File: config.mk
export PLATFORM = asap7
export DESIGN_NAME = display_scanout
export DESIGN_NICKNAME = d
export VERILOG_FILES = /design/src/rtl/display_pkg.sv /design/src/rtl/video_timing_gen.sv /design/src/rtl/display_scanout.sv
export SDC_FILE = /design/constraint.sdc
export NUM_CORES = 1
export LEC_CHECK = 0
export BUFFER_PORTS_ARGS = -buffer_cell BUFx3_ASAP7_75t_R
export CORE_UTILIZATION = 35
export CORNER = TC
export CTS_CLUSTER_DIAMETER = 5
export CTS_CLUSTER_SIZE = 25
export DETAILED_ROUTE_END_ITERATION = 7
export GPL_TIMING_DRIVEN = 0
export RECOVER_POWER = 25
export SKIP_CTS_REPAIR_TIMING = 1
export SYNTH_ARGS = -nofsm -noshare
export SYNTH_HDL_FRONTEND = slang
export SYNTH_SLANG_ARGS = --single-unit
export TNS_END_PERCENT = 100
File: constraint.sdc
# times in ps, capacitances in fF
create_clock -name clk -period 770 [get_ports clk]
set_clock_uncertainty 10 [all_clocks]
set_input_delay 0 -clock clk [delete_from_list [all_inputs] [get_ports clk]]
set_output_delay 0 -clock clk [all_outputs]
set_load 1 [all_outputs]
File: src/rtl/display_pkg.sv
// Shared display timing constants and derived-constant helpers for the scanout and HDMI paths.
package display_pkg;

  localparam int unsigned DEF_H_ACTIVE = 640;
  localparam int unsigned DEF_H_FP     = 16;
  localparam int unsigned DEF_H_SYNC   = 96;
  localparam int unsigned DEF_H_BP     = 48;
  localparam int unsigned DEF_V_ACTIVE = 480;
  localparam int unsigned DEF_V_FP     = 10;
  localparam int unsigned DEF_V_SYNC   = 2;
  localparam int unsigned DEF_V_BP     = 33;
  localparam int unsigned DEF_BPP      = 8;

  function automatic int unsigned h_total(input int unsigned act, input int unsigned fp,
                                          input int unsigned sync, input int unsigned bp);
    return act + fp + sync + bp;
  endfunction

  function automatic int unsigned v_total(input int unsigned act, input int unsigned fp,
                                          input int unsigned sync, input int unsigned bp);
    return act + fp + sync + bp;
  endfunction

  function automatic int unsigned ppw(input int unsigned bpp);
    return 32 / bpp;
  endfunction

  function automatic int unsigned line_stride(input int unsigned h_act, input int unsigned bpp);
    return (h_act * bpp) / 8;
  endfunction

  // One spare code so the exclusive upper sync bound always fits the counter width.
  function automatic int unsigned cnt_width(input int unsigned total);
    return $clog2(total + 1);
  endfunction

endpackage

File: src/rtl/video_timing_gen.sv
// Raster position counters with active-area, sync and frame-origin decode.
module video_timing_gen
  import display_pkg::*;
#(
  parameter int unsigned H_ACTIVE = DEF_H_ACTIVE,
  parameter int unsigned H_FP     = DEF_H_FP,
  parameter int unsigned H_SYNC   = DEF_H_SYNC,
  parameter int unsigned H_BP     = DEF_H_BP,
  parameter int unsigned V_ACTIVE = DEF_V_ACTIVE,
  parameter int unsigned V_FP     = DEF_V_FP,
  parameter int unsigned V_SYNC   = DEF_V_SYNC,
  parameter int unsigned V_BP     = DEF_V_BP,
  parameter int unsigned HW       = cnt_width(h_total(H_ACTIVE, H_FP, H_SYNC, H_BP)),
  parameter int unsigned VW       = cnt_width(v_total(V_ACTIVE, V_FP, V_SYNC, V_BP))
) (
  input  logic          clk,
  input  logic          rst_n,
  input  logic          en,
  output logic [HW-1:0] h_cnt,
  output logic          active_c,
  output logic          hsync_c,
  output logic          vsync_c,
  output logic          first_c
);

  localparam int unsigned H_TOTAL = h_total(H_ACTIVE, H_FP, H_SYNC, H_BP);
  localparam int unsigned V_TOTAL = v_total(V_ACTIVE, V_FP, V_SYNC, V_BP);

  logic [VW-1:0] v_cnt;

  // Disabled scanout parks the raster at the frame origin.
  always_ff @(posedge clk or negedge rst_n) begin
    if (!rst_n) begin
      h_cnt <= '0;
      v_cnt <= '0;
    end else if (!en) begin
      h_cnt <= '0;
      v_cnt <= '0;
    end else if (h_cnt == HW'(H_TOTAL - 1)) begin
      h_cnt <= '0;
      v_cnt <= (v_cnt == VW'(V_TOTAL - 1)) ? '0 : v_cnt + VW'(1);
    end else begin
      h_cnt <= h_cnt + HW'(1);
    end
  end

  always_comb begin
    active_c = (h_cnt < HW'(H_ACTIVE)) && (v_cnt < VW'(V_ACTIVE));
    hsync_c  = (h_cnt >= HW'(H_ACTIVE + H_FP)) && (h_cnt < HW'(H_ACTIVE + H_FP + H_SYNC));
    vsync_c  = (v_cnt >= VW'(V_ACTIVE + V_FP)) && (v_cnt < VW'(V_ACTIVE + V_FP + V_SYNC));
    first_c  = (h_cnt == '0) && (v_cnt == '0);
  end

endmodule

File: src/rtl/display_scanout.sv
// Framebuffer scanout: raster position -> word fetch (stage 1) -> unpacked pixel and syncs (stage 2).
module display_scanout
  import display_pkg::*;
#(
  parameter int unsigned H_ACTIVE = DEF_H_ACTIVE,
  parameter int unsigned H_FP     = DEF_H_FP,
  parameter int unsigned H_SYNC   = DEF_H_SYNC,
  parameter int unsigned H_BP     = DEF_H_BP,
  parameter int unsigned V_ACTIVE = DEF_V_ACTIVE,
  parameter int unsigned V_FP     = DEF_V_FP,
  parameter int unsigned V_SYNC   = DEF_V_SYNC,
  parameter int unsigned V_BP     = DEF_V_BP,
  parameter int unsigned BPP      = DEF_BPP,
  parameter logic        HS_POL   = 1'b0,
  parameter logic        VS_POL   = 1'b0
) (
  input  logic           clk,
  input  logic           rst_n,
  input  logic           en,
  input  logic [31:0]    fb_base,
  output logic [31:0]    displayAddr,
  input  logic [31:0]    displayData,
  output logic [BPP-1:0] pixel,
  output logic           de,
  output logic           hsync,
  output logic           vsync,
  output logic           frame_start
);

  localparam int unsigned PPW = ppw(BPP);
  localparam int unsigned HW  = cnt_width(h_total(H_ACTIVE, H_FP, H_SYNC, H_BP));
  localparam int unsigned VW  = cnt_width(v_total(V_ACTIVE, V_FP, V_SYNC, V_BP));

  logic [HW-1:0]  h_cnt;
  logic           active_c, hsync_c, vsync_c, first_c;
  logic           fetch_c;
  logic [HW-1:0]  sel_c;
  logic [31:0]    cur_addr_c;
  logic [31:0]    src_word_c;
  logic [BPP-1:0] pix_c;
  logic [31:0]    word_addr;
  logic [31:0]    word_q;
  logic           s1_active, s1_hs, s1_vs, s1_first, s1_fetch;
  logic [HW-1:0]  s1_sel;

  video_timing_gen #(
    .H_ACTIVE(H_ACTIVE), .H_FP(H_FP), .H_SYNC(H_SYNC), .H_BP(H_BP),
    .V_ACTIVE(V_ACTIVE), .V_FP(V_FP), .V_SYNC(V_SYNC), .V_BP(V_BP),
    .HW(HW), .VW(VW)
  ) u_timing (
    .clk      (clk),
    .rst_n    (rst_n),
    .en       (en),
    .h_cnt    (h_cnt),
    .active_c (active_c),
    .hsync_c  (hsync_c),
    .vsync_c  (vsync_c),
    .first_c  (first_c)
  );

  // Frame origin re-latches the base so a mid-frame fb_base change waits for the next frame.
  always_comb begin
    sel_c      = HW'(32'(h_cnt) % PPW);
    fetch_c    = en && active_c && (sel_c == '0);
    cur_addr_c = first_c ? (fb_base & 32'hFFFF_FFFC) : word_addr;
    src_word_c = s1_fetch ? displayData : word_q;
    pix_c      = BPP'(src_word_c >> (32'(s1_sel) * BPP));
  end

  always_ff @(posedge clk or negedge rst_n) begin
    if (!rst_n) begin
      displayAddr <= '0;
      word_addr   <= '0;
      s1_active   <= 1'b0;
      s1_hs       <= 1'b0;
      s1_vs       <= 1'b0;
      s1_first    <= 1'b0;
      s1_fetch    <= 1'b0;
      s1_sel      <= '0;
    end else begin
      s1_active <= en && active_c;
      s1_hs     <= en && hsync_c;
      s1_vs     <= en && vsync_c;
      s1_first  <= en && first_c;
      s1_fetch  <= fetch_c;
      s1_sel    <= sel_c;
      if (fetch_c) begin
        displayAddr <= cur_addr_c;
        word_addr   <= cur_addr_c + 32'd4;
      end
    end
  end

  always_ff @(posedge clk or negedge rst_n) begin
    if (!rst_n) begin
      de          <= 1'b0;
      pixel       <= '0;
      frame_start <= 1'b0;
      hsync       <= ~HS_POL;
      vsync       <= ~VS_POL;
      word_q      <= '0;
    end else if (!en) begin
      de          <= 1'b0;
      pixel       <= '0;
      frame_start <= 1'b0;
      hsync       <= ~HS_POL;
      vsync       <= ~VS_POL;
    end else begin
      de          <= s1_active;
      pixel       <= s1_active ? pix_c : '0;
      frame_start <= s1_first;
      hsync       <= s1_hs ? HS_POL : ~HS_POL;
      vsync       <= s1_vs ? VS_POL : ~VS_POL;
      if (s1_fetch) word_q <= displayData;
    end
  end

endmodule
Yosys cells after proc, flatten, opt, wreduce, memory -nomap -nowiden. Index checks and enable logic that the tools add are counted.

$add $sub $neg: 3. Order comparisons: 6. Eq/ne operators: 3. Shifts and indexed selects: 1. Mux-type cells: 15. Reduce and logical (&&, ||, !) cells: 12.

Operator list (count): 32-bit 2-to-1 mux (2); 10-bit 2-to-1 mux (5); 32-bit by 3-bit adder with 32-bit output (second input constant) (1); 32-bit by 5-bit right shift with 8-bit output (1); 10-bit logical NOT (3); 10-bit by 1-bit adder with 10-bit output (second input constant) (2); 10-bit == test (second input constant) (2); 10-bit less-than comparator (second input constant) (2); 10-bit by 9-bit less-than comparator with 1-bit output (second input constant) (2); 8-bit 2-to-1 mux (2); 10-bit greater-or-equal comparator (second input constant) (1); 10-bit by 9-bit greater-or-equal comparator with 1-bit output (second input constant) (1); 1-bit logical AND (9); 1-bit 2-to-1 mux (6); 2-bit by 1-bit != test with 1-bit output (second input constant) (1).

Bits in registers: 135. Input bits: 67. Word-level logic and storage cells: 56.

Depth between registers and ports, before layout.
Depth in word-level cells: 4. Mapped depth: 12. Gate-level depth less buffers: 8.

Hierarchy. From an unflattened synthesis, not the netlist that was laid out.

Cell total of the unflattened synthesis: 847. Area, all modules: 117.311 um^2.

Modules (own cells, without submodules): display_scanout (instances 1, cells an instance 710, area an instance 98.590 um^2); video_timing_gen (instances 1, cells an instance 137, area an instance 18.721 um^2).

Least setup slack after synthesis. OpenSTA, ideal clock, no wires.

Path kind: flip-flop to flip-flop. Start: register u_timing.h_cnt[0]. End: register word_addr[31]. Data arrival time: 364.6 ps. Path slack: 374.9 ps. Stages on the path, launching flop included: 11. Path buffers: 2. Period minus slack after synthesis: 395.1 ps. Path through: DFFASRHQNx1 -> AND2x2 -> AND4x1 -> BUFx3 -> BUFx6f -> AND5x1 -> AO21x1 -> AND5x1 -> AND2x4 -> AO21x1 -> AND3x1.

Word-level cells in the longest chain between the ends: 4. Elaborated cells on any way between the ends: 9.

Ends and longest elaborated chain: start, declared (line video_timing_gen.sv:19) `output logic [HW-1:0] h_cnt,`; start signal, assigned (line video_timing_gen.sv:43) `h_cnt <= h_cnt + HW'(1);`; 10-bit logical NOT or 10-bit less-than comparator (tied branches) (line video_timing_gen.sv:51, video_timing_gen.sv:48); 1-bit logical AND (on tied branches) (line video_timing_gen.sv:51, video_timing_gen.sv:48); 32-bit 2-to-1 mux or 1-bit logical AND (tied branches) (line display_scanout.sv:65, display_scanout.sv:64); 32-bit by 3-bit adder with 32-bit output or 1-bit logical AND (tied branches) (line display_scanout.sv:89, display_scanout.sv:64); end signal, assigned (line display_scanout.sv:89) `word_addr <= cur_addr_c + 32'd4;`; end, declared (line display_scanout.sv:41) `logic [31:0] word_addr;`.

Parallel ways exist; a longest one is shown, timed or not. A chain may end at the register's enable or synchronous reset.

Worst setup path after layout. Ends and elaborated chain as after synthesis.

==> out/qor.csv <==
stage;metric;value;unit
grt;use_m2;0.2041;
yosys;postSynthRegisterBits;131;
floorplan;ios;111;
power;p_per_area;5121;nW/µm²
timing;fmax;2114;MHz
yosys;synth_seq_area_share;0.4440;
grt;grt_use_m3;0.1628;
timing;max_slew_margin;0.1869;
critical_path;cp.buffers_inverters;4;
grt;grt_overflow;0;
cells_and_area;antennaDiodeCount;0;
cells_and_area;drive_above_1_share;0.4519;
yosys;synth.top_cells.by_area;DFFASRHQNx1 (44%), AO21x1 (8.5%), NAND2x1 (5.3%);
cells_and_area;final_util;0.4971;
timing;rsz0062_at_grt;no;
power;net-switching-power;0.0002869;W
cells_and_area;fin_nets;1373;
yosys;synth_most_common_cell;DFFASRHQNx1;
grt;grt_max_degree;55;
power;p_clk_frac;0.276;
drt;first_iter_violations;262;
timing;report.final.slew_viol_count;0;
critical_path;cp.arrival;532;ps
critical_path;end_kind;flop;
floorplan;die_y;19.88;µm
drt;drc;0;
cells_and_area;syn2layout_area_growth;39.00;%
clock_tree;htreeDepth;4;
power;swShare;0.3604;
timing;holdWs;-24.48;ps
yosys;synth_cell_types;41;
grt;grt_pass1_vias;7550;
drt;vias_per_cell;6.540;
clock_tree;numCtsBuffers;17;
hold_path;hp-class;input port to flop;
outcome;violations;hold timing;
floorplan;dieArea;395.1;µm²
critical_path;slowest_stage;DFFASRHQNx1;
yosys;yosys.area.top_type;DFFASRHQNx1;
critical_path;max_stage_delay;79;ps
floorplan;design.core.area;312.7;µm²
yosys;ys_dominant_reg_cell;DFFASRHQNx1;
clock_tree;cts_tree;built;
clock_tree;insertion_delay;89;ps
place;routabilityCongestion;0.5761;
critical_path;path_cells;AND2x2, AND4x1, BUFx3, AND2x2, BUFx3, BUFx3, AO21x1, OAI22x1, AOI211x1, AND3x1, BUFx2;
drt;wl_per_cell;2.012;µm
power;p_leak;113.1;nW
yosys;async_flop_share;1.000;
yosys;yosys.area.top_type_share;0.4440;
floorplan;start_util;0.3576;
critical_path;path_delay_family;simple AND/OR/NAND/NOR gates;
timing;min_period;473.0;ps
clock_tree;cts-root-buf;BUFx4;
timing;hold_viol_final;16;
timing;setup_violations;0;
clock_tree;cts_sinks;131;
yosys;synthTopCellsByCount;DFFASRHQNx1 (131), AO21x1 (109), INVx1 (81), NAND2x1 (68), NOR2x1 (58);
grt;grtUsageTotal;0.08476;
grt;grt_util_m4;0.02973;
floorplan;row_count;65;
grt;busiest_layer;M2;
critical_path;crit_top_cell;BUFx3;
yosys;syn_inst;805;
yosys;synth_area_per_cell;0.1389;µm²
place;io_buffers;106;
place;dpl.hpwl;1996;µm
timing;worst_slew_pin_slew;260.2;ps
timing;tns;0;ps
power;power_frac_seq;0.338;
power;ir_worst_vdd;2231;µV
floorplan;die_w;19.88;µm
outcome;status;finished, violations left;
yosys;syn_area;111.8;µm²
yosys;ys_warn_count;1;
critical_path;cp.required;829;ps
drt;detail-route-antenna-nets;0;
power;pwr-share-comb;0.387;
place;dp_slack;325.4;ps
drt;drt_pass1_iterations;4;
timing;finalCritPeriodShare;0.6143;
critical_path;regToRegSetupSlack;297;ps
clock_tree;cts_buffer_depth;2;
clock_tree;path_clk_slew;19;ps
timing;worst_slack;297.0;ps
critical_path;crit_fanout;10;
critical_path;worstSetupPathType;flop to flop;
power;p_int;0.0005092;W
drt;wl;2916;µm
grt;grt_pass1_wl;4120;µm
critical_path;worstSetupStartpointType;flop;
drt;via_count;9477;
run;maxCapViolations;0;
## metal layers
metal	share of wire	routed length, µm	up-vias
M1	-	-	3613
M2	0.38	1114	5186
M3	0.49	1428	603
M4	0.10	300	73
M5	0.025	72	2
M6	0.00034	1	0
M7	0	0	-
## cells by family after synthesis
group | share of synthesized area
simple gates | 0.2311
compound gates | 0.2341
flops | 0.4440
buf+inv | 0.06831
xor+xnor | 0.02164
other cells | 0.0007822
## power by group through the flow
stage | sequential [W] | combinational, W | clock [W]
2_1_floorplan | 0.000267 | 0.000204 | 0
3_3_place_gp | 0.000273 | 0.000265 | 0
3_5_place_dp | 0.000272 | 0.000268 | 0
4_1_cts | 0.000269 | 0.000269 | 0.000223
5_1_grt | 0.000272 | 0.000323 | 0.000230
6_report | 0.000269 | 0.000308 | 0.000220
## cell usage in the layout (no fill, tap or decap), types with 3 or more instances in the layout
master / netlist / routed
BUFx2: 39 / 284
DFFASRHQNx1: 131 / 131
TIEHIx1: 1 / 131
BUFx3: 6 / 111
AO21x1: 109 / 109
INVx1: 81 / 81
NAND2x1: 68 / 68
NOR2x1: 58 / 58
OA21x2: 54 / 54
AND2x2: 50 / 50
AND3x1: 29 / 29
OA211x2: 27 / 27
AOI21x1: 25 / 25
OR3x1: 21 / 21
AND4x1: 20 / 20
BUFx10: 0 / 16
AOI211x1: 11 / 11
XOR2x2: 10 / 10
OR4x1: 9 / 9
AND5x1: 8 / 8
OR2x2: 6 / 6
BUFx6f: 5 / 5
OAI21x1: 5 / 5
AOI221x1: 4 / 4
XNOR2x2: 4 / 4
INVx8: 0 / 4
CKINVDCx5p33: 0 / 3
INVx6: 0 / 3
## layout make-up
class	count	area [µm²]
Fill cell	1620	157.3
Sequential cell	131	49.66
Clock buffer	17	3.368
Clock inverter	15	3.587
Buffer	50	4.097
Tap cell	130	3.791
Multi-Input combinational cell	541	54.46
Timing Repair Buffer	351	27.15
Tie cell	133	5.817
Inverter	81	3.543
## metrics by stage
| stage | area [µm²] | total power [W] | instances | hold WS, ps |
|---|---|---|---|---|
| 3_3_place_gp | 130.6 | 0.0005383 | 1172 | 14.16 |
| 6_report | 155.5 | 0.0007962 | 1449 | -24.48 |
| 3_5_place_dp | 131.5 | 0.0005402 | 1174 | 8.606 |
| 2_1_floorplan | 117.6 | 0.0004708 | 936 | -36.67 |
| 4_1_cts | 138.5 | 0.0007605 | 1206 | -87.15 |
| 5_1_grt | 155.5 | 0.0008247 | 1449 | -30.69 |
## sequential cells by signal (all words and copies together), names as in the netlist, 2 cells and up
| register | cells |
|---|---|
| displayAddr | 30 |
| word_q | 32 |
| pixel | 8 |
| s1_sel | 2 |
| word_addr | 30 |
| u_timing.v_cnt | 10 |
| u_timing.h_cnt | 10 |
## worst paths after layout
| path | from | to | depth (start not counted) |
|---|---|---|---|
| worst max register to register | u_timing.h_cnt[0]$_DFF_PN0_ | word_addr[31]$_DFFE_PN0P_ | 11 |
| max in group asynchronous | rst_n | vsync$_DFF_PN1_ | 7 |
| worst min register to register | s1_vs$_DFF_PN0_ | vsync$_DFF_PN1_ | 2 |
| min in group asynchronous | rst_n | pixel[6]$_DFF_PN0_ | 6 |
| worst min-delay path | displayData[18] | word_q[18]$_DFFE_PN0P_ | 5 |
| worst max-delay path | u_timing.h_cnt[0]$_DFF_PN0_ | word_addr[31]$_DFFE_PN0P_ | 11 |
## worst min-delay path: cells and delay by family
family,cells,cell delay [ps]
buffers and inverters,4,66
AO/OA/AOI/OAI,1,19
Power figures use the tool's default switching activity.
